Note: the PDK is modified. The flow below ran on IHP SG13G2 with a modified .lib file, in which the cells' delays, pin capacitances and power were randomly rescaled. The results are therefore not those of the original IHP SG13G2. The other PDK files (.lef, .gds, wire RC) are unchanged.

File: config.mk
export PLATFORM = ihp-sg13g2
export DESIGN_NAME = ddr_req_arbiter
export DESIGN_NICKNAME = d
export VERILOG_FILES = /design/src/rtl/ddr_req_arbiter.sv
export SDC_FILE = /design/constraint.sdc
export NUM_CORES = 1
export LEC_CHECK = 0
export ABC_AREA = 0
export BUFFER_PORTS_ARGS = -buffer_cell sg13g2_buf_2
export CORE_MARGIN = 18
export CORE_UTILIZATION = 45
export CTS_BUF_LIST = sg13g2_buf_8
export CTS_CLUSTER_DIAMETER = 60
export DETAILED_ROUTE_END_ITERATION = 10
export LIB_FILES = /design/modified/sg13g2_stdcell_typ_1p20V_25C.lib
export PLACE_DENSITY = 0.73
export RECOVER_POWER = 100
export SYNTH_ARGS = -nofsm -noshare
export SYNTH_HDL_FRONTEND = slang
export SYNTH_SLANG_ARGS = --single-unit
File: constraint.sdc
create_clock -name clk -period 2.68 [get_ports clk]
set_input_delay 0.402 -clock clk [delete_from_list [all_inputs] [get_ports clk]]
set_output_delay 0.402 -clock clk [all_outputs]
set_load 0.1 [all_outputs]
File: src/rtl/ddr_req_arbiter.sv
// Round-robin DDR request arbiter with same-row streaking across NUM_CH FWFT queues.
// Optional DDR_ARB_STATS_EN adds saturating issue/hit counters.
module ddr_req_arbiter #(
  parameter int ADDR_W     = 32,
  parameter int NUM_CH     = 2,
  parameter int ROW_LSB    = 13,
  parameter int MAX_STREAK = 4,
  localparam int CH_W      = (NUM_CH > 1) ? $clog2(NUM_CH) : 1
) (
  input  logic                     clk,
  input  logic                     rst,
  input  logic [NUM_CH-1:0]        ch_empty,
  input  logic [NUM_CH*ADDR_W-1:0] ch_adrs,
  output logic [NUM_CH-1:0]        ch_pop,
  input  logic                     ready,
  output logic                     cmd_valid,
  output logic [ADDR_W-1:0]        cmd_adrs,
  output logic [CH_W-1:0]          cmd_ch,
  output logic                     cmd_hit,
`ifdef DDR_ARB_STATS_EN
  output logic [15:0]              issue_cnt,
  output logic [15:0]              hit_cnt,
`endif
  output logic                     busy
);

  // Handshake: a command transfers on a rising edge with cmd_valid && ready; while
  // cmd_valid && !ready the command outputs hold and no queue is popped.
  localparam int ROW_W = ADDR_W - ROW_LSB;

  typedef enum logic {IDLE, ISSUE} state_t;

  state_t            state;
  logic [CH_W-1:0]   last_grant;
  logic [3:0]        streak;
  logic [ROW_W-1:0]  last_row;
  logic              last_row_valid;

  logic [ADDR_W-1:0] head [NUM_CH];
  logic              rr_found;
  logic [CH_W-1:0]   rr_ch;
  logic              xfer;
  logic              same_ok;
  logic              sel_same;
  logic              sel_rr;
  logic              pop_any;
  logic [CH_W-1:0]   pop_ch;
  logic [ADDR_W-1:0] new_adrs;
  logic              new_hit;

  function automatic logic [ROW_W-1:0] row_of(input logic [ADDR_W-1:0] a);
    return a[ADDR_W-1:ROW_LSB];
  endfunction

  always_comb begin
    for (int i = 0; i < NUM_CH; i++) head[i] = ch_adrs[i*ADDR_W +: ADDR_W];
  end

  // First non-empty channel after the last grant, wrapping at NUM_CH.
  always_comb begin
    rr_found = 1'b0;
    rr_ch    = '0;
    for (int k = 1; k <= NUM_CH; k++) begin
      if (!rr_found && !ch_empty[(int'(last_grant) + k) % NUM_CH]) begin
        rr_found = 1'b1;
        rr_ch    = CH_W'((int'(last_grant) + k) % NUM_CH);
      end
    end
  end

  assign xfer    = cmd_valid && ready;
  assign same_ok = !ch_empty[cmd_ch] && (row_of(head[cmd_ch]) == row_of(cmd_adrs)) &&
                   (streak < 4'(MAX_STREAK));

  always_comb begin
    sel_same = 1'b0;
    sel_rr   = 1'b0;
    if (rst) begin
      if (state == IDLE) begin
        sel_rr = rr_found;
      end else if (xfer) begin
        if (same_ok) sel_same = 1'b1;
        else         sel_rr   = rr_found;
      end
    end
  end

  assign pop_any  = sel_same || sel_rr;
  assign pop_ch   = sel_same ? cmd_ch : rr_ch;
  assign new_adrs = head[pop_ch];

  always_comb begin
    if (sel_same)           new_hit = 1'b1;
    else if (state == IDLE) new_hit = last_row_valid && (row_of(new_adrs) == last_row);
    else                    new_hit = (row_of(new_adrs) == row_of(cmd_adrs));
  end

  always_comb begin
    ch_pop = '0;
    for (int i = 0; i < NUM_CH; i++) begin
      if (pop_any && (pop_ch == CH_W'(i))) ch_pop[i] = 1'b1;
    end
  end

  assign busy = (state != IDLE);

  always_ff @(posedge clk) begin
    if (!rst) begin
      state          <= IDLE;
      cmd_valid      <= 1'b0;
      cmd_adrs       <= '0;
      cmd_ch         <= '0;
      cmd_hit        <= 1'b0;
      last_grant     <= CH_W'(NUM_CH - 1);
      streak         <= '0;
      last_row       <= '0;
      last_row_valid <= 1'b0;
    end else begin
      case (state)
        IDLE: begin
          if (sel_rr) begin
            cmd_valid  <= 1'b1;
            cmd_adrs   <= new_adrs;
            cmd_ch     <= rr_ch;
            cmd_hit    <= new_hit;
            last_grant <= rr_ch;
            streak     <= 4'd1;
            state      <= ISSUE;
          end
        end
        ISSUE: begin
          if (xfer) begin
            last_row       <= row_of(cmd_adrs);
            last_row_valid <= 1'b1;
            if (pop_any) begin
              cmd_adrs <= new_adrs;
              cmd_ch   <= pop_ch;
              cmd_hit  <= new_hit;
              if (sel_same) begin
                streak <= streak + 4'd1;
              end else begin
                streak     <= 4'd1;
                last_grant <= rr_ch;
              end
            end else begin
              // Going idle forgets the row so the next burst starts as a miss.
              cmd_valid      <= 1'b0;
              cmd_hit        <= 1'b0;
              last_row_valid <= 1'b0;
              state          <= IDLE;
            end
          end
        end
        default: state <= IDLE;
      endcase
    end
  end

`ifdef DDR_ARB_STATS_EN
  always_ff @(posedge clk) begin
    if (!rst) begin
      issue_cnt <= '0;
      hit_cnt   <= '0;
    end else if (xfer) begin
      if (issue_cnt != 16'hFFFF) issue_cnt <= issue_cnt + 16'd1;
      if (cmd_hit && (hit_cnt != 16'hFFFF)) hit_cnt <= hit_cnt + 16'd1;
    end
  end
`endif

endmodule

File: ihp-sg13g2_excerpts/config.mk
# From ihp-sg13g2/config.mk (excerpt)
# A value set with ?= is a default, which the design's own settings replace.
export DONT_USE_CELLS += \
sg13g2_lgcp_1 \
sg13g2_sighold \
sg13g2_slgcp_1 \
sg13g2_dfrbp_2
export IO_PLACER_V ?= Metal2
export IO_PLACER_H ?= Metal3
export MIN_ROUTING_LAYER    ?= Metal2
export MAX_ROUTING_LAYER    ?= Metal5
File: ihp-sg13g2_excerpts/tech.lef
# From ihp-sg13g2/lef/sg13g2_tech.lef (excerpt)
LAYER Metal1
  TYPE ROUTING ;
  DIRECTION HORIZONTAL ;
  PITCH 0.42 ;
  WIDTH 0.16 ;
END Metal1
LAYER Metal2
  TYPE ROUTING ;
  DIRECTION VERTICAL ;
  PITCH 0.48 ;
  WIDTH 0.20 ;
END Metal2
LAYER Metal3
  TYPE ROUTING ;
  DIRECTION HORIZONTAL ;
  PITCH 0.42 ;
  WIDTH 0.20 ;
END Metal3
LAYER Metal4
  TYPE ROUTING ;
  DIRECTION VERTICAL ;
  PITCH 0.48 ;
  WIDTH 0.20 ;
END Metal4
LAYER Metal5
  TYPE ROUTING ;
  DIRECTION HORIZONTAL ;
  PITCH 0.42 ;
  WIDTH 0.20 ;
END Metal5
# From ihp-sg13g2/lef/sg13g2_stdcell.lef (excerpt)
SITE CoreSite
  CLASS CORE ;
  SIZE 0.48 BY 3.78 ;
END CoreSite
File: ihp-sg13g2_excerpts/setRC.tcl
# From ihp-sg13g2/setRC.tcl (excerpt)
# Resistance in kohm and capacitance in pF, per um of wire. Final timing uses extracted values instead.
set_layer_rc -layer Metal2 -resistance 2.53519E-03 -capacitance 1.69121E-04
set_layer_rc -layer Metal3 -resistance 1.54329E-03 -capacitance 1.82832E-04
set_layer_rc -layer Metal4 -resistance 6.31424E-04 -capacitance 1.66454E-04
set_layer_rc -layer Metal5 -resistance 6.84051E-04 -capacitance 8.57431E-05
set_wire_rc -signal -resistance 2.07259E-03 -capacitance 1.73072E-04
set_wire_rc -clock -resistance 2.48603E-03 -capacitance 1.44812E-04
File: ihp-sg13g2_excerpts/modified/cells.lib
/* modified .lib: these are not the original PDK's values */
/* An excerpt, not the whole library; the values are the modified ones that the flow read. It holds,
   for a selection of cell families, the type with the most instances after synthesis of the first
   run. Some cells of the worst setup path after synthesis of the first run are included. Delay
   tables are given for some arcs of that path, cut to the rows and columns near its slews and
   loads. Of an arc's conditions, only those that set its delay on the path are kept. Further tables
   are examples, with their first few index points only. Other cells, attributes and tables are
   omitted. */
/* /design/modified/sg13g2_stdcell_typ_1p20V_25C.lib (modified) */
library (sg13g2_stdcell_typ_1p20V_25C) {
  delay_model : table_lookup;
  capacitive_load_unit (1,pf);
  leakage_power_unit : "1pW";
  time_unit : "1ns";
  voltage_unit : "1V";
  input_threshold_pct_fall : 50;
  input_threshold_pct_rise : 50;
  nom_voltage : 1.2;
  output_threshold_pct_fall : 50;
  output_threshold_pct_rise : 50;
  slew_lower_threshold_pct_fall : 20;
  slew_lower_threshold_pct_rise : 20;
  slew_upper_threshold_pct_fall : 80;
  slew_upper_threshold_pct_rise : 80;
  power_lut_template (POWER_7x7ds1) {
    variable_1 : input_transition_time;
    variable_2 : total_output_net_capacitance;
  }
  lu_table_template (TIMING_DELAY_7x7ds1) {
    variable_1 : input_net_transition;
    variable_2 : total_output_net_capacitance;
  }
  power_lut_template (passive_POWER_7x1ds1) {
    variable_1 : input_transition_time;
  }
  cell (sg13g2_a21o_2) {
    area : 14.5152;
    pin (X) {
      direction : "output";
      function : "((A1*A2)+B1)";
      timing () {
        related_pin : "A1";
        timing_sense : positive_unate;
        timing_type : combinational;
        when : "!B1";
        cell_rise (TIMING_DELAY_7x7ds1) {
          index_1 ("0.0186, 0.0966");
          index_2 ("0.001, 0.0468, 0.078");
          values ( \
            "0.0492326, 0.0933329, 0.1185", \
            "0.0706863, 0.115122, 0.140262" \
          );
        }
      }
    }
    pin (A1) {
      direction : "input";
      capacitance : 0.00394227;
      rise_capacitance : 0.00389591;
      fall_capacitance : 0.00398865;
    }
    pin (A2) {
      direction : "input";
      capacitance : 0.00393364;
      rise_capacitance : 0.00397045;
      fall_capacitance : 0.00389682;
    }
    pin (B1) {
      direction : "input";
      capacitance : 0.003738;
      rise_capacitance : 0.00380157;
      fall_capacitance : 0.00367443;
    }
  }
  cell (sg13g2_a21oi_1) {
    area : 9.072;
    cell_leakage_power : 174.005;
    pin (Y) {
      direction : "output";
      function : "!((A1*A2)+B1)";
    }
    pin (A1) {
      direction : "input";
      capacitance : 0.00409893;
      rise_capacitance : 0.00406085;
      fall_capacitance : 0.00413701;
    }
    pin (A2) {
      direction : "input";
      capacitance : 0.00414731;
      rise_capacitance : 0.00421032;
      fall_capacitance : 0.0040843;
    }
    pin (B1) {
      direction : "input";
      capacitance : 0.00391447;
      rise_capacitance : 0.00401037;
      fall_capacitance : 0.00381859;
    }
  }
  cell (sg13g2_and3_1) {
    area : 12.7008;
    cell_leakage_power : 349.056;
    pin (X) {
      direction : "output";
      function : "(A*B*C)";
    }
    pin (A) {
      direction : "input";
      capacitance : 0.00296679;
      rise_capacitance : 0.00295846;
      fall_capacitance : 0.00297511;
    }
    pin (B) {
      direction : "input";
      capacitance : 0.00294186;
      rise_capacitance : 0.00299114;
      fall_capacitance : 0.00289258;
    }
    pin (C) {
      direction : "input";
      capacitance : 0.0029513;
      rise_capacitance : 0.00301463;
      fall_capacitance : 0.00288797;
    }
  }
  cell (sg13g2_and4_1) {
    area : 14.5152;
    pin (X) {
      direction : "output";
      function : "(A*B*C*D)";
      timing () {
        related_pin : "C";
        timing_sense : positive_unate;
        timing_type : combinational;
        cell_rise (TIMING_DELAY_7x7ds1) {
          index_1 ("0.0186, 0.0966, 0.174");
          index_2 ("0.001, 0.0234, 0.039");
          values ( \
            "0.065125, 0.105068, 0.126726", \
            "0.0787128, 0.118795, 0.140605", \
            "0.0890693, 0.129702, 0.151572" \
          );
        }
      }
    }
    pin (A) {
      direction : "input";
      capacitance : 0.00277263;
      rise_capacitance : 0.00275699;
      fall_capacitance : 0.00278827;
    }
    pin (B) {
      direction : "input";
      capacitance : 0.00292007;
      rise_capacitance : 0.0029604;
      fall_capacitance : 0.00287973;
    }
    pin (C) {
      direction : "input";
      capacitance : 0.00291469;
      rise_capacitance : 0.00296591;
      fall_capacitance : 0.00286347;
    }
    pin (D) {
      direction : "input";
      capacitance : 0.00292401;
      rise_capacitance : 0.00298627;
      fall_capacitance : 0.00286173;
    }
  }
  cell (sg13g2_buf_1) {
    area : 7.2576;
    cell_leakage_power : 189.745;
    pin (X) {
      direction : "output";
      function : "A";
    }
    pin (A) {
      direction : "input";
      capacitance : 0.00262553;
      rise_capacitance : 0.00265957;
      fall_capacitance : 0.0025915;
    }
  }
  cell (sg13g2_buf_16) {
    area : 45.36;
    pin (X) {
      direction : "output";
      function : "A";
      timing () {
        related_pin : "A";
        timing_sense : positive_unate;
        timing_type : combinational;
        cell_rise (TIMING_DELAY_7x7ds1) {
          index_1 ("0.174, 0.3294, 0.6408, 1.263");
          index_2 ("0.001, 0.3744, 0.624");
          values ( \
            "0.103863, 0.171783, 0.210303", \
            "0.135108, 0.206774, 0.244985", \
            "0.17805, 0.258723, 0.296363", \
            "0.235703, 0.330389, 0.368863" \
          );
        }
      }
    }
    pin (A) {
      direction : "input";
      capacitance : 0.0197779;
      rise_capacitance : 0.0201095;
      fall_capacitance : 0.0194462;
    }
  }
  cell (sg13g2_dfrbpq_1) {
    area : 48.9888;
    cell_leakage_power : 1000.61;
    pin (Q) {
      direction : "output";
      function : "IQ";
      timing () {
        related_pin : "CLK";
        timing_sense : non_unate;
        timing_type : rising_edge;
        cell_rise (TIMING_DELAY_7x7ds1) {
          index_1 ("0.0186, 0.0966, 0.174");
          index_2 ("0.0648, 0.108, 0.18, 0.3");
          values ( \
            "0.279496, 0.378716, 0.544033, 0.819434", \
            "0.310956, 0.410242, 0.575664, 0.851605", \
            "0.332143, 0.431397, 0.596754, 0.873849" \
          );
        }
      }
    }
    pin (CLK) {
      direction : "input";
      capacitance : 0.00379446;
      rise_capacitance : 0.00406801;
      fall_capacitance : 0.00347532;
      internal_power () {
        rise_power (passive_POWER_7x1ds1) {
          index_1 ("0.0186, 0.0966, 0.174");
          values ( \
            "0.012041, 0.0116199, 0.0116487" \
          );
        }
      }
    }
    pin (D) {
      direction : "input";
      capacitance : 0.00194488;
      rise_capacitance : 0.00193106;
      fall_capacitance : 0.00195872;
    }
    pin (RESET_B) {
      direction : "input";
      capacitance : 0.00696872;
      rise_capacitance : 0.00698233;
      fall_capacitance : 0.00695738;
    }
    ff (IQ,IQN) {
      clear : "RESET_B'";
      clocked_on : "CLK";
      next_state : "D";
    }
  }
  cell (sg13g2_inv_1) {
    area : 5.4432;
    cell_leakage_power : 95.1348;
    pin (Y) {
      direction : "output";
      function : "!(A)";
      timing () {
        related_pin : "A";
        timing_sense : negative_unate;
        timing_type : combinational;
        cell_rise (TIMING_DELAY_7x7ds1) {
          index_1 ("0.0186, 0.0966, 0.174");
          index_2 ("0.001, 0.0234, 0.039");
          values ( \
            "0.0111049, 0.0458443, 0.069194", \
            "0.02151, 0.0687847, 0.0930647", \
            "0.026708, 0.0869562, 0.114068" \
          );
        }
      }
    }
    pin (A) {
      direction : "input";
      capacitance : 0.00407178;
      rise_capacitance : 0.00414526;
      fall_capacitance : 0.00399831;
    }
  }
  cell (sg13g2_mux2_1) {
    area : 18.144;
    cell_leakage_power : 367.045;
    pin (X) {
      direction : "output";
      function : "(!S*A0)+(S*A1)";
      timing () {
        related_pin : "S";
        timing_sense : negative_unate;
        timing_type : combinational;
        when : "(A0 * !A1)";
        cell_fall (TIMING_DELAY_7x7ds1) {
          index_1 ("0.0186, 0.0966");
          index_2 ("0.001, 0.0234");
          values ( \
            "0.101183, 0.149419", \
            "0.125554, 0.173738" \
          );
        }
      }
      internal_power () {
        related_pin : "S";
        rise_power (POWER_7x7ds1) {
          index_1 ("0.0186, 0.0966");
          index_2 ("0.001, 0.0234, 0.039");
          values ( \
            "0.0109829, 0.0114434, 0.0114767", \
            "0.0108724, 0.0113095, 0.0113802" \
          );
        }
      }
    }
    pin (A0) {
      direction : "input";
      capacitance : 0.00367033;
      rise_capacitance : 0.00372637;
      fall_capacitance : 0.00361427;
    }
    pin (A1) {
      direction : "input";
      capacitance : 0.00380769;
      rise_capacitance : 0.00386351;
      fall_capacitance : 0.00375186;
    }
    pin (S) {
      direction : "input";
      capacitance : 0.00666641;
      rise_capacitance : 0.0067275;
      fall_capacitance : 0.00660532;
    }
  }
  cell (sg13g2_nand2_1) {
    area : 7.2576;
    cell_leakage_power : 104.807;
    pin (Y) {
      direction : "output";
      function : "!(A*B)";
    }
    pin (A) {
      direction : "input";
      capacitance : 0.00375171;
      rise_capacitance : 0.00380593;
      fall_capacitance : 0.00369749;
    }
    pin (B) {
      direction : "input";
      capacitance : 0.00387156;
      rise_capacitance : 0.00402484;
      fall_capacitance : 0.00371826;
    }
  }
  cell (sg13g2_nand2_2) {
    area : 10.8864;
    pin (Y) {
      direction : "output";
      function : "!(A*B)";
      timing () {
        related_pin : "A";
        timing_sense : negative_unate;
        timing_type : combinational;
        cell_fall (TIMING_DELAY_7x7ds1) {
          index_1 ("0.0186, 0.0966, 0.174");
          index_2 ("0.001, 0.0468");
          values ( \
            "0.0136019, 0.0629586", \
            "0.0238455, 0.0832437", \
            "0.0296251, 0.100863" \
          );
        }
      }
    }
    pin (A) {
      direction : "input";
      capacitance : 0.00726911;
      rise_capacitance : 0.00738949;
      fall_capacitance : 0.00714874;
    }
    pin (B) {
      direction : "input";
      capacitance : 0.00742707;
      rise_capacitance : 0.007738;
      fall_capacitance : 0.00711613;
    }
  }
  cell (sg13g2_nor2_1) {
    area : 7.2576;
    cell_leakage_power : 189.895;
    pin (Y) {
      direction : "output";
      function : "!(A+B)";
      internal_power () {
        related_pin : "B";
        rise_power (POWER_7x7ds1) {
          index_1 ("0.0186, 0.0966");
          index_2 ("0.001, 0.0234");
          values ( \
            "0.00249055, 0.00295639", \
            "0.00239755, 0.00267397" \
          );
        }
      }
    }
    pin (A) {
      direction : "input";
      capacitance : 0.00352719;
      rise_capacitance : 0.00349413;
      fall_capacitance : 0.00356025;
    }
    pin (B) {
      direction : "input";
      capacitance : 0.00338611;
      rise_capacitance : 0.00347161;
      fall_capacitance : 0.00330059;
    }
  }
  cell (sg13g2_nor4_2) {
    area : 21.7728;
    pin (Y) {
      direction : "output";
      function : "!(A+B+C+D)";
      timing () {
        related_pin : "C";
        timing_sense : negative_unate;
        timing_type : combinational;
        cell_rise (TIMING_DELAY_7x7ds1) {
          index_1 ("0.0186, 0.0966, 0.174");
          index_2 ("0.001, 0.0468");
          values ( \
            "0.070447, 0.28221", \
            "0.0886771, 0.302324", \
            "0.100932, 0.321026" \
          );
        }
      }
    }
    pin (A) {
      direction : "input";
      capacitance : 0.0066803;
      rise_capacitance : 0.00660313;
      fall_capacitance : 0.00675746;
    }
    pin (B) {
      direction : "input";
      capacitance : 0.00663191;
      rise_capacitance : 0.00661178;
      fall_capacitance : 0.00665202;
    }
    pin (C) {
      direction : "input";
      capacitance : 0.00657959;
      rise_capacitance : 0.00661217;
      fall_capacitance : 0.00654701;
    }
    pin (D) {
      direction : "input";
      capacitance : 0.00641941;
      rise_capacitance : 0.00663367;
      fall_capacitance : 0.00620514;
    }
  }
  cell (sg13g2_o21ai_1) {
    area : 9.072;
    cell_leakage_power : 259.612;
    pin (Y) {
      direction : "output";
      function : "!((A1+A2)*B1)";
      timing () {
        related_pin : "A1";
        timing_sense : negative_unate;
        timing_type : combinational;
        cell_rise (TIMING_DELAY_7x7ds1) {
          index_1 ("0.0186, 0.0966");
          index_2 ("0.001, 0.0234, 0.039");
          values ( \
            "0.0347576, 0.116286, 0.172112", \
            "0.0495811, 0.133137, 0.189109" \
          );
        }
      }
    }
    pin (A1) {
      direction : "input";
      capacitance : 0.00313554;
      rise_capacitance : 0.00322169;
      fall_capacitance : 0.0030494;
    }
    pin (A2) {
      direction : "input";
      capacitance : 0.00310676;
      rise_capacitance : 0.00328061;
      fall_capacitance : 0.0029329;
    }
    pin (B1) {
      direction : "input";
      capacitance : 0.00298496;
      rise_capacitance : 0.00306865;
      fall_capacitance : 0.00290127;
    }
  }
  cell (sg13g2_or4_1) {
    area : 14.5152;
    cell_leakage_power : 209.744;
    pin (X) {
      direction : "output";
      function : "(A+B+C+D)";
      timing () {
        related_pin : "A";
        timing_sense : positive_unate;
        timing_type : combinational;
        cell_rise (TIMING_DELAY_7x7ds1) {
          index_1 ("0.0186, 0.0966, 0.174");
          index_2 ("0.001, 0.0234");
          values ( \
            "0.0425565, 0.0864303", \
            "0.0696969, 0.113474", \
            "0.0884514, 0.133007" \
          );
        }
      }
    }
    pin (A) {
      direction : "input";
      capacitance : 0.00269136;
      rise_capacitance : 0.00270506;
      fall_capacitance : 0.00267767;
    }
    pin (B) {
      direction : "input";
      capacitance : 0.00259704;
      rise_capacitance : 0.00263354;
      fall_capacitance : 0.00256054;
    }
    pin (C) {
      direction : "input";
      capacitance : 0.00256297;
      rise_capacitance : 0.00261598;
      fall_capacitance : 0.00250996;
    }
    pin (D) {
      direction : "input";
      capacitance : 0.00247758;
      rise_capacitance : 0.00258603;
      fall_capacitance : 0.00236913;
    }
  }
  cell (sg13g2_tiehi) {
    area : 7.2576;
    cell_leakage_power : 100.454;
    pin (L_HI) {
      direction : "output";
      function : "1";
    }
  }
  cell (sg13g2_xnor2_1) {
    area : 14.5152;
    cell_leakage_power : 278.517;
    pin (Y) {
      direction : "output";
      function : "!(A^B)";
    }
    pin (A) {
      direction : "input";
      capacitance : 0.00550935;
      rise_capacitance : 0.00554188;
      fall_capacitance : 0.00547683;
    }
    pin (B) {
      direction : "input";
      capacitance : 0.00498654;
      rise_capacitance : 0.00500742;
      fall_capacitance : 0.00496567;
    }
  }
  cell (sg13g2_xor2_1) {
    area : 14.5152;
    pin (X) {
      direction : "output";
      function : "(A^B)";
      timing () {
        related_pin : "B";
        timing_sense : positive_unate;
        timing_type : combinational;
        when : "!A";
        cell_fall (TIMING_DELAY_7x7ds1) {
          index_1 ("0.0186, 0.0966, 0.174");
          index_2 ("0.001, 0.0234");
          values ( \
            "0.0566751, 0.0993132", \
            "0.0785246, 0.122174", \
            "0.0934031, 0.138151" \
          );
        }
      }
    }
    pin (A) {
      direction : "input";
      capacitance : 0.00563036;
      rise_capacitance : 0.00569738;
      fall_capacitance : 0.00556334;
    }
    pin (B) {
      direction : "input";
      capacitance : 0.0050329;
      rise_capacitance : 0.00511243;
      fall_capacitance : 0.00495336;
    }
  }
}
(results with the modified .lib)
Cells and area after synthesis of the first run, for the excerpt's cell types.
Instances and area: nor2_1 (number 79, area 573.4 µm²); dfrbpq_1 (number 60, area 2939.3 µm²); nand2_1 (number 57, area 413.7 µm²); mux2_1 (number 52, area 943.5 µm²); inv_1 (number 45, area 244.9 µm²); a21oi_1 (number 38, area 344.7 µm²); buf_1 (number 38, area 275.8 µm²); o21ai_1 (number 28, area 254.0 µm²); xnor2_1 (number 24, area 348.4 µm²); xor2_1 (number 11, area 159.7 µm²); and3_1 (number 8, area 101.6 µm²); buf_16 (number 5, area 226.8 µm²); and4_1 (number 4, area 58.1 µm²); nor4_2 (number 3, area 65.3 µm²); or4_1 (number 2, area 29.0 µm²); a21o_2 (number 1, area 14.5 µm²); nand2_2 (number 1, area 10.9 µm²); tiehi (number 1, area 7.3 µm²); other types (16) (number 149, area 1773.7 µm²); total (number 606, area 8784.5 µm²).

Worst setup path after synthesis of the first run, arc by arc. No wires, ideal clock.

Kind: register to output. Clock arrival at the launching flip-flop: 0.0000 ns.

Arcs: dfrbpq_1 (arc CLK to Q, transitions rise to rise, input slew 0.0000 ns, load capacitance 0.1369 pF, cell delay 0.4376 ns); buf_16 (arc A to X, transitions rise to rise, input slew 0.4637 ns, load capacitance 0.0673 pF, cell delay 0.1670 ns); mux2_1 (arc S to X, transitions rise to fall, input slew 0.0431 ns, load capacitance 0.0050 pF, cell delay 0.1174 ns); xor2_1 (arc B to X, transitions fall to fall, input slew 0.0294 ns, load capacitance 0.0066 pF, cell delay 0.0703 ns); nor4_2 (arc C to Y, transitions fall to rise, input slew 0.0460 ns, load capacitance 0.0030 pF, cell delay 0.0860 ns); and4_1 (arc C to X, transitions rise to rise, input slew 0.0693 ns, load capacitance 0.0045 pF, cell delay 0.0802 ns); buf_4 (arc A to X, transitions rise to rise, input slew 0.0215 ns, load capacitance 0.0274 pF, cell delay 0.0827 ns); a21o_2 (arc A1 to X, transitions rise to rise, input slew 0.0390 ns, load capacitance 0.0101 pF, cell delay 0.0636 ns); buf_8 (arc A to X, transitions rise to rise, input slew 0.0227 ns, load capacitance 0.0295 pF, cell delay 0.0607 ns); nand2_2 (arc A to Y, transitions rise to fall, input slew 0.0249 ns, load capacitance 0.0194 pF, cell delay 0.0346 ns); buf_16 (arc A to X, transitions fall to fall, input slew 0.0342 ns, load capacitance 0.0848 pF, cell delay 0.0752 ns); buf_16 (arc A to X, transitions fall to fall, input slew 0.0283 ns, load capacitance 0.0590 pF, cell delay 0.0687 ns); nor2_1 (arc B to Y, transitions fall to rise, input slew 0.0240 ns, load capacitance 0.1035 pF, cell delay 0.4859 ns).

Data arrival time: 1.8300 ns. Data required time: 2.2780 ns. Setup slack: 0.4480 ns.

(results with the modified .lib)
==> results of run 1 <==
final timing paths:
path / slack, ns / to / startpoint / cells past startpoint
worst min register to register: 0.23 / streak[2] / streak[1] / 2
worst min-delay path: 0.23 / streak[2] / streak[1] / 2
worst max-delay path: 0.40 / ch_pop[1] / cmd_ch / 8
worst max register to register: 0.47 / cmd_adrs[20] / cmd_ch / 12
layout by cell type, fill, tap and decap left out, drive strengths merged:
cell type / count
nand3: 17
a21o: 3
inv: 49
nand2: 58
a221oi: 14
nand4: 15
nor3: 37
nor4: 9
xnor2: 24
a22oi: 21
nor2b: 13
mux2: 52
and4: 4
buf: 163
nand3b: 1
xor2: 11
or3: 1
dfrbpq: 60
tiehi: 60
or4: 2
nor2: 79
and2: 1
nand2b: 14
a21oi: 38
and3: 8
o21ai: 28
cell families (layout without fill, tap and decap cells):
| family | count (synthesis) | count (layout) |
|---|---|---|
| AND/OR/NAND/NOR | 259 | 259 |
| AO/OA/AOI/OAI | 104 | 104 |
| XOR/XNOR | 35 | 35 |
| multiplexers | 52 | 52 |
| flip-flops | 60 | 60 |
| other | 1 | 60 |
| buffers and inverters | 95 | 212 |
where the power goes:
group	switching [mW]	internal, mW	total (mW)
clock network	0.322	0.369	0.691
registers	0.0483	1.38	1.43
logic	0.385	0.176	0.561
layout make-up:
| cell class | instances | area share |
|---|---|---|
| clock buffer | 17 | 0.0397 |
| sequential | 60 | 0.291 |
| clock inverter | 4 | 0.00216 |
| multi-input combinational | 450 | 0.482 |
| tie | 60 | 0.0431 |
| timing repair buffer | 146 | 0.117 |
| inverter | 45 | 0.0243 |
per-layer routing:
metal / track usage / routed length (µm)
Metal5: 0 / 22
Metal4: 0.00617 / 1720
Metal3: 0.163 / 10500
Metal2: 0.254 / 10800
registers in the layout, indices dropped and copies added (netlist names):
| signal | flops |
|---|---|
| last_row | 19 |
| streak | 3 |
| last_grant | 1 |
| cmd_ch | 1 |
| last_row_valid | 1 |
| busy | 1 |
| cmd_adrs | 32 |
| cmd_valid | 1 |
| cmd_hit | 1 |
through the flow:
step | total power, mW | setup slack (ns)
floorplan | 1.87 | 0.448
global placement | 2.00 | 0.693
detailed placement | 2.01 | 0.648
CTS | 2.71 | 0.542
global route | 2.78 | 0.267
finish | 2.68 | 0.398
worst min-delay path: cells and delay by family (launching register included):
family	cells	cell delay, ns
simple gates	1	0.02
flops	1	0.16
compound gates	1	0.03
==> results.txt, run 1 <==
----------------------------------------------------
[Placed design]
  Placer congestion estimate ... roughly 0.59
  DP Cell Count ... between 700 and 800
  Placed cell area ... 0.00985 mm²
  Port buffer count ... 106
  Post-detail-place hpwl ... 18500 µm

[Cells and area]
  Count of nets after finishing ... about 850
  Layout cell share with drive strength beyond 1 ... 0.132
  Area added between synthesis and finish ... 14.9%
  Final Util ... 0.533
  Non-filler cells in the finished layout ... 782
  Area used by multi-input combinational logic ... 0.00487 mm²
  FILL cells ... 1139
  Final non-filler cell area ... 0.0101 mm²
  Register area ... 0.00294 mm²
  Count of inserted antenna diode cells ... 0

[Power and ir drop]
  Highest ir drop seen on vdd ... 0.00266 V
  Cell Pwr Density ... approximately 270 mW/mm²
  Pleak ... 1030 nW

[Timing]
  Unrepaired setup endpoints after global routing ... no
  Endpoints failing setup ... 0
  Slew at the pin closest to its max-slew limit ... 0.390 ns
  Sum of negative setup slack ... 0 ns
  Hold Violations, Final ... 0
  Upper clock frequency limit ... 438 MHz
  Max-fanout violation count ... 1
  Worst Clk Skew ... 0.00871 ns
  Final period util ... 0.852
  Min cycle time layout ... 2.28 ns
  Max-Slew Margin vs Limit ... 0.845
  Hold_ws ... between 0.2 and 0.25 ns
  Final Max Slew Viols ... 0

[Clock tree]
  Post-CTS Setup Bufs ... 0
  Buffer cell driving the clock tree root ... buf_8
  Number of buffers added to fix hold violations after cts ... 0
  Number of buffers added by the clock tree synthesis step ... 17
  Number of gates given a new drive strength after cts ... 0
  Clock sink count ... 60
  Number of levels the H-tree was split into ... 4
  Clock latency on the worst-skew pair ... 0.21 ns
  Maximum clock insertion buffer count ... 2
  Clk slew on worst S/H paths ... 0.03 ns
  Clock tree from TritonCTS ... done

[Critical path]
  Slowest cell on the critical path ... buf_1
  Arrival time reported for the critical path endpoint ... 1.88 ns
  Critical path peak fanout ... 8
  Crit-path leading delay family ... simple AND/OR/NAND/NOR gates
  Critical path, cell by cell ... buf_1 > mux2_1 > xnor2_1 > nand4_1 > nor3_1 > nand4_1 > a21oi_1 > buf_1
  Critical path class ... flip-flop to output pin
  Required time of the critical path ... 2.28 ns
  CP Buf/Inv Count ... 2
  Largest stage delay, worst path ... 0.31 ns
  Critical Path Sink Type ... output pin
  Launching element type of the critical path ... flip-flop

[Synth]
  Cell accounting for the most synthesized area ... dfrbpq_1
  Area contributors post-synth ... dfrbpq_1, mux2_1, nor2_1
  Top cells by count, synth ... nor2_1, dfrbpq_1, nand2_1, mux2_1, inv_1
  #FFs+latches synth ... 60
  Area share of and/or/nand/nor cells after synthesis ... 0.280
  Top cell type's share of synthesized area ... 0.335
  Count leader, synth ... nor2_1
  Count of distinct cell types in the synthesized netlist ... 34
  Proportion of synthesized chip area in sequential cells ... 0.335
  Synthesized instance count ... 606
  Compound-gate portion of the synthesized area ... 0.122
  Most instantiated flip-flop cell in the synthesis netlist ... dfrbpq_1
  Mux contribution to synthesized area ... 0.107
  Warnings from Yosys ... 1
  Largest family of logic cells by synthesized area ... simple AND/OR/NAND/NOR gates
  Synth Cell Area ... 0.00879 mm²
  Mean post-synth cell area ... 14.5 µm²
  Post-synthesis xor/xnor area fraction ... 0.0578

[Die]
  Number of primary I/O pins ... 107
  Num rows ... 36
  Tap Cells ... 0
  Core box area ... 0.0189 mm²
  Floorplan die width ... about 180 µm
  Die area ... a little over 0.03 mm²
  Starting density of the core ... 0.464
  Die boundary height ... 176 µm

[Global route]
  Gr ovfl total ... 0
  Combined global-route utilization of all metal layers ... 0.103
  Antenna violations before repair ... 0
  Wire length of the first global-routing pass ... 35300 µm
  Vias in the first global route ... 5060
  Largest net degree at the start of global routing ... 17

[Routing]
  DRC errors left ... 0
  Number of nets with antenna violations after detailed routing ... 0
  Wire length per cell ... ~30 µm
  First DRT Iteration DRCs ... 382
  Via count ... 4905
  Vias per cell ... between 6 and 7
  Wire length after detailed routing ... 23000 µm
  Total iterations of the first detailed-routing run ... 4

[Worst hold path]
  Worst hold path type ... flip-flop to flip-flop

[Run]
  Reported max-cap violation count ... 0

[Status]
  Result of the run ... complete, but fails checks
  Violations in the final reports ... fanout limit

----------------------------------------------------
(Power assumes the default switching activity.)
==> run 2: changes to the inputs <==
CELL_PAD_IN_SITES_DETAIL_PLACEMENT = 1   (was unset)
CELL_PAD_IN_SITES_GLOBAL_PLACEMENT = 2   (was unset)
CORE_UTILIZATION = 39   (was 45)
MAX_ROUTING_LAYER = Metal4   (was unset)
PLACE_DENSITY = 0.94   (was 0.73)
(results with the modified .lib)
==> run 2 against run 1 <==
The flow still finishes with violations (fanout limit); utilization fell by 7.6 points; first-iteration DRC count fell by 14%; die area rose by 12%; sequential power barely moved; final cell count fell by 0.38%; power rose by 0.79%; global-route usage rose by 3.6 points; non-clock buffer count fell by 3; routed wire length rose by 10%; sequential share of layout area barely moved; combinational power rose by 1%; clock-buffer cell count did not move; critical endpoint unchanged; largest cell class unchanged; largest power group unchanged.
==> results.txt, run 2 (synthesized netlist as in run 1, its figures left out) <==
----------------------------------------------------
[Run]
  Reported max-cap violation count ... 0

[Die]
  Starting density of the core ... 0.398
  Floorplan die width ... ~190 µm
  Num rows ... 39
  Die boundary height ... 186 µm
  Tap Cells ... 0
  Die area ... 0.0346 mm²
  Number of primary I/O pins ... 107
  Core box area ... ~0.022 mm²

[Critical path]
  Critical path peak fanout ... 8
  Critical path class ... flip-flop to output pin
  Internal reg-to-reg setup slack ... 0.38 ns
  Arrival time reported for the critical path endpoint ... 1.92 ns
  Launching element type of the critical path ... flip-flop
  R2r worst-path depth ... 12
  Required time of the critical path ... about 2.3 ns
  Critical Path Sink Type ... output pin
  Worst reg2reg path endpoint ... cmd_adrs[16]
  Reg2Reg Launch Point ... cmd_ch

[Cells and area]
  Non-filler cells in the finished layout ... 779
  Count of nets after finishing ... 846
  Registers with the most flip-flops ... cmd_adrs x32, last_row x19, streak x3
  Layout cell share with drive strength beyond 1 ... 0.134
  Final non-filler cell area ... between 0.01 and 0.015 mm²
  Count of inserted antenna diode cells ... 0
  Flip-flop count of the largest register after layout ... 32
  Area added between synthesis and finish ... 14.7%
  Highest-count cells in the layout ignoring fill and taps ... nor2_1, buf_1, buf_2, dfrbpq_1, tiehi
  Top register by number of flip-flops ... cmd_adrs
  Most common cell after layout, fill and taps aside ... nor2_1

[Clock tree]
  Number of buffers added to fix hold violations after cts ... 0
  Clk slew on worst S/H paths ... 0.03 ns
  Clock latency on the worst-skew pair ... about 0.21 ns
  Maximum clock insertion buffer count ... 2
  Number of buffers added by the clock tree synthesis step ... 17
  Buffer cell driving the clock tree root ... buf_8
  Clock sink count ... 60
  Number of gates given a new drive strength after cts ... 0
  Number of levels the H-tree was split into ... 4
  Post-CTS Setup Bufs ... 0
  Clock tree from TritonCTS ... done

[Worst hold path]
  Cell depth of the worst min-delay path ... 2
  Worst hold path type ... flip-flop to flip-flop
  End point of the most critical hold path ... last_row_valid
  Hold_sp ... last_row_valid

[Placed design]
  Placer congestion estimate ... 0.674
  Post-detail-place hpwl ... between 20000 and 25000 µm
  Placed cell area ... ~0.0098 mm²
  Port buffer count ... 106
  DP Cell Count ... 758

[Power and ir drop]
  Highest ir drop seen on vdd ... 0.00315 V
  Switching part of the total power ... 0.287
  Clock share of power ... 0.261
  Internal power ... 1.93 mW
  Pleak ... 1230 nW
  Total power draw ... 2.70 mW
  Total net switching power ... ~780 µW
  Combinational cell fraction of total power ... 0.210
  Part of the total power dissipated in sequential elements ... 0.529
  Cell Pwr Density ... 268 mW/mm²

[Timing]
  Final period util ... 0.865
  Worst Clk Skew ... 0.00633 ns
  Endpoints failing setup ... 0
  Upper clock frequency limit ... ~430 MHz
  Final Max Slew Viols ... 0
  Unrepaired setup endpoints after global routing ... no
  Hold Violations, Final ... 0
  Max-fanout violation count ... 1
  Min cycle time layout ... between 2 and 2.5 ns
  Hold_ws ... ~0.23 ns
  Max-Slew Margin vs Limit ... 0.842
  Sum of negative setup slack ... 0 ns
  Slew at the pin closest to its max-slew limit ... 0.396 ns

[Global route]
  Largest net degree at the start of global routing ... 17
  Wire length of the first global-routing pass ... about 38000 µm
  Gr ovfl total ... 0
  Antenna violations before repair ... 0
  Vias in the first global route ... 5125
  Combined global-route utilization of all metal layers ... 0.139

[Routing]
  Via count ... 4893
  Wire length per cell ... 32.5 µm
  First DRT Iteration DRCs ... 328
  Vias per cell ... 6.28
  DRC errors left ... 0
  Number of nets with antenna violations after detailed routing ... 0
  Total iterations of the first detailed-routing run ... 4
  Wire length after detailed routing ... 25300 µm

[Status]
  Result of the run ... complete, but fails checks
  Violations in the final reports ... fanout limit

----------------------------------------------------
==> run 2: power by group through the flow <==
| stage | Sequential, mW | Combinational, mW | Clock (mW) |
|---|---|---|---|
| global route | 1.44 | 0.605 | 0.766 |
| CTS | 1.43 | 0.579 | 0.720 |
| detailed placement | 1.44 | 0.577 | 0 |
| finish | 1.43 | 0.567 | 0.707 |
| floorplan | 1.55 | 0.326 | 0 |
| global placement | 1.44 | 0.566 | 0 |
==> run 2: worst max-delay path by stage <==
stage,from,end,slack [ns],cells past startpoint
after floorplan,cmd_ch,ch_pop[0],0.45,12
after global placement,ch_adrs[27],cmd_adrs[20],0.71,12
after detailed placement,cmd_ch,cmd_adrs[16],0.68,12
after CTS,cmd_ch,ch_pop[1],0.59,8
after global routing,cmd_ch,ch_pop[1],0.24,8
final,cmd_ch,ch_pop[1],0.36,8
==> run 2: through the flow <==
stage,setup slack [ns],utilization
2_1_floorplan,0.448,-
3_3_place_gp,0.710,0.445
3_5_place_dp,0.681,0.445
4_1_cts,0.586,0.465
5_1_grt,0.242,0.457
6_report,0.361,0.457
==> run 2: layout make-up <==
type	count	area, µm²
multi-input combinational	450	4880
timing repair buffer	143	1160
clock buffer	17	401
fill	1663	12000
inverter	45	245
clock inverter	4	21.8
tie	60	435
sequential	60	2940
==> run 2: critical path, cell delays in order (launching register included) <==
cell and delay, ns:
dfrbpq_1 0.25, buf_1 0.23, mux2_1 0.16, xnor2_1 0.06
nand4_1 0.12, nor3_1 0.29, nand4_1 0.20, a21oi_1 0.08
buf_1 0.31
==> run 2: metal layers <==
metal | GRT usage | wire length [µm] | up-vias
Metal2 | 0.259 | 13300 | 2320
Metal4 | 0.000389 | 1110 | 0
Metal1 | - | - | 2408
Metal3 | 0.153 | 10900 | 165
Metal5 | - | 0 | -
==> run 3: changes to the inputs <==
CTS_CLUSTER_DIAMETER = 150   (was 60)
GPL_TIMING_DRIVEN = 0   (was unset)
(results with the modified .lib)
==> run 3 against run 2 <==
The flow still finishes with violations (fanout limit); clock skew increased by 0.011 ns; maximum frequency decreased by 6.9%; clock power about the same; sequential power about the same; flip-flop and latch count unchanged; sequential share of layout area decreased by 1.2 points; critical path type unchanged; highest routed layer unchanged.
==> results.txt, run 3 (synthesized netlist as in run 1, its figures left out) <==
----------------------------------------------------
[Status]
  Result of the run ... complete, but fails checks
  Violations in the final reports ... fanout limit

[Global route]
  Largest net degree at the start of global routing ... 17
  Gr ovfl total ... 0
  Antenna violations before repair ... 0
  Vias in the first global route ... ~5400
  Wire length of the first global-routing pass ... 41200 µm
  Combined global-route utilization of all metal layers ... 0.152

[Die]
  Tap Cells ... 0
  Core box area ... 0.0221 mm²
  Die area ... around 0.035 mm²
  Starting density of the core ... 0.398
  Floorplan die width ... 186 µm
  Number of primary I/O pins ... between 100 and 150
  Num rows ... 39
  Die boundary height ... 186 µm

[Clock tree]
  Number of buffers added by the clock tree synthesis step ... 17
  Clock tree from TritonCTS ... done
  Clock latency on the worst-skew pair ... ~0.22 ns
  Post-CTS Setup Bufs ... 0
  Maximum clock insertion buffer count ... 2
  Clk slew on worst S/H paths ... 0.03 ns
  Clock sink count ... 60
  Number of buffers added to fix hold violations after cts ... 0
  Number of levels the H-tree was split into ... 4
  Buffer cell driving the clock tree root ... buf_8

[Power and ir drop]
  Highest ir drop seen on vdd ... 0.00588 V
  Cell Pwr Density ... 261 mW/mm²
  Pleak ... 1190 nW

[Critical path]
  Crit-path leading delay family ... buffers and inverters
  Critical Path Sink Type ... output pin
  Launching element type of the critical path ... flip-flop
  Required time of the critical path ... 2.28 ns
  Arrival time reported for the critical path endpoint ... ~2.1 ns
  Largest stage delay, worst path ... 0.25 ns
  Critical path peak fanout ... 8
  Top cell by count, worst path ... buf_2
  Slowest cell on the critical path ... dfrbpq_1
  CP Buf/Inv Count ... 10
  Critical path class ... flip-flop to output pin
  Critical path, cell by cell ... buf_8 > buf_2 > buf_4 > buf_1 > a21oi_1 > nor3_1 > and4_1 > buf_4 > a21o_2 > buf_8 > nand2_2 > buf_16 > buf_16 > buf_2 > nor2_1 > buf_2

[Routing]
  Wire length per cell ... 33.8 µm
  Vias per cell ... approximately 6.3
  Number of nets with antenna violations after detailed routing ... 0
  DRC errors left ... 0
  Wire length after detailed routing ... about 28000 µm
  Via count ... 5169
  First DRT Iteration DRCs ... 375
  Total iterations of the first detailed-routing run ... 5

[Placed design]
  Placer congestion estimate ... 0.660
  Post-detail-place hpwl ... 22500 µm
  Port buffer count ... 102

[Timing]
  Unrepaired setup endpoints after global routing ... no
  Sum of negative setup slack ... 0 ns
  Final Max Slew Viols ... 0
  Max-Slew Margin vs Limit ... 0.845
  Hold_ws ... 0.231 ns
  Max-fanout violation count ... 1
  Upper clock frequency limit ... 401 MHz
  Final period util ... 0.930
  Hold Violations, Final ... 0
  Min cycle time layout ... 2.49 ns
  Worst Clk Skew ... 0.0170 ns
  Slew at the pin closest to its max-slew limit ... between 0.3 and 0.4 ns
  Endpoints failing setup ... 0

[Cells and area]
  Count of inserted antenna diode cells ... 0
  Most common cell after layout, fill and taps aside ... buf_1
  Area added between synthesis and finish ... 19.6%
  Highest-count cells in the layout ignoring fill and taps ... buf_1, nor2_1, buf_2, dfrbpq_1, tiehi
  Count of nets after finishing ... 883
  Layout cell share with drive strength beyond 1 ... 0.137
  Flip-flop count of the largest register after layout ... 32
  Registers with the most flip-flops ... cmd_adrs x32, last_row x19, streak x3
  Top register by number of flip-flops ... cmd_adrs

[Worst hold path]
  Worst hold path type ... flip-flop to flip-flop

[Run]
  Reported max-cap violation count ... 0

----------------------------------------------------
## run 3: changes by cell type in the layout (fill, tap and decap cells not counted), moves of 2 or more
cell	delta
buf_1	+28
buf_16	+3
buf_8	+2
buf_4	+3
## run 3: tightest hold or removal path, cell delays in order (launching register included)
cell and delay, ns:
dfrbpq_1 0.15, nand2_1 0.02, a21oi_1 0.03
## run 3: what timing repair did
item	in CTS	in global routing
resized for setup	1	2
endpoints found under the setup margin	1	1
hold endpoints to repair	0	0
cloned	0	0
## run 3: worst paths after layout
kind | from | to | slack (ns) | cells past startpoint
min | last_row_valid | last_row_valid | 0.23 | 2
max reg2reg | cmd_ch | cmd_adrs[15] | 0.49 | 17
min reg2reg | last_row_valid | last_row_valid | 0.23 | 2
max | cmd_ch | ch_pop[0] | 0.19 | 16
## run 3: power by group
group | switching [mW] | total (mW) | internal, mW
Clock | 0.335 | 0.705 | 0.369
Combinational | 0.432 | 0.627 | 0.195
Sequential | 0.0286 | 1.41 | 1.38
## run 3: cell type report
type	count	area, µm²
fillers	1647	11600
multi-input cells	450	4860
flip-flops and latches	60	2940
repair buffers	130	1070
plain buffers	50	533
tie cells	60	435
clock buffers	17	401
inverters	45	245
clock inverters	4	21.8
## run 3: metrics by stage
step	worst slack [ns]	utilization	power, mW	instance area (µm²)	std cells
floorplan	0.448	-	1.87	9210	665
global placement	0.713	0.459	2.04	10100	767
detailed placement	0.205	0.468	2.06	10300	795
CTS	0.0320	0.488	2.78	10800	816
global route	0.0337	0.476	2.84	10500	816
finish	0.188	0.476	2.74	10500	816
## run 3: per-layer routing
metal	routed length, µm	global-route usage	up-vias	share of wire
Metal1	-	-	2488	-
Metal5	0	-	-	0
Metal3	12100	0.170	252	0.44
Metal4	1800	0.00182	0	0.065
Metal2	13700	0.278	2429	0.50
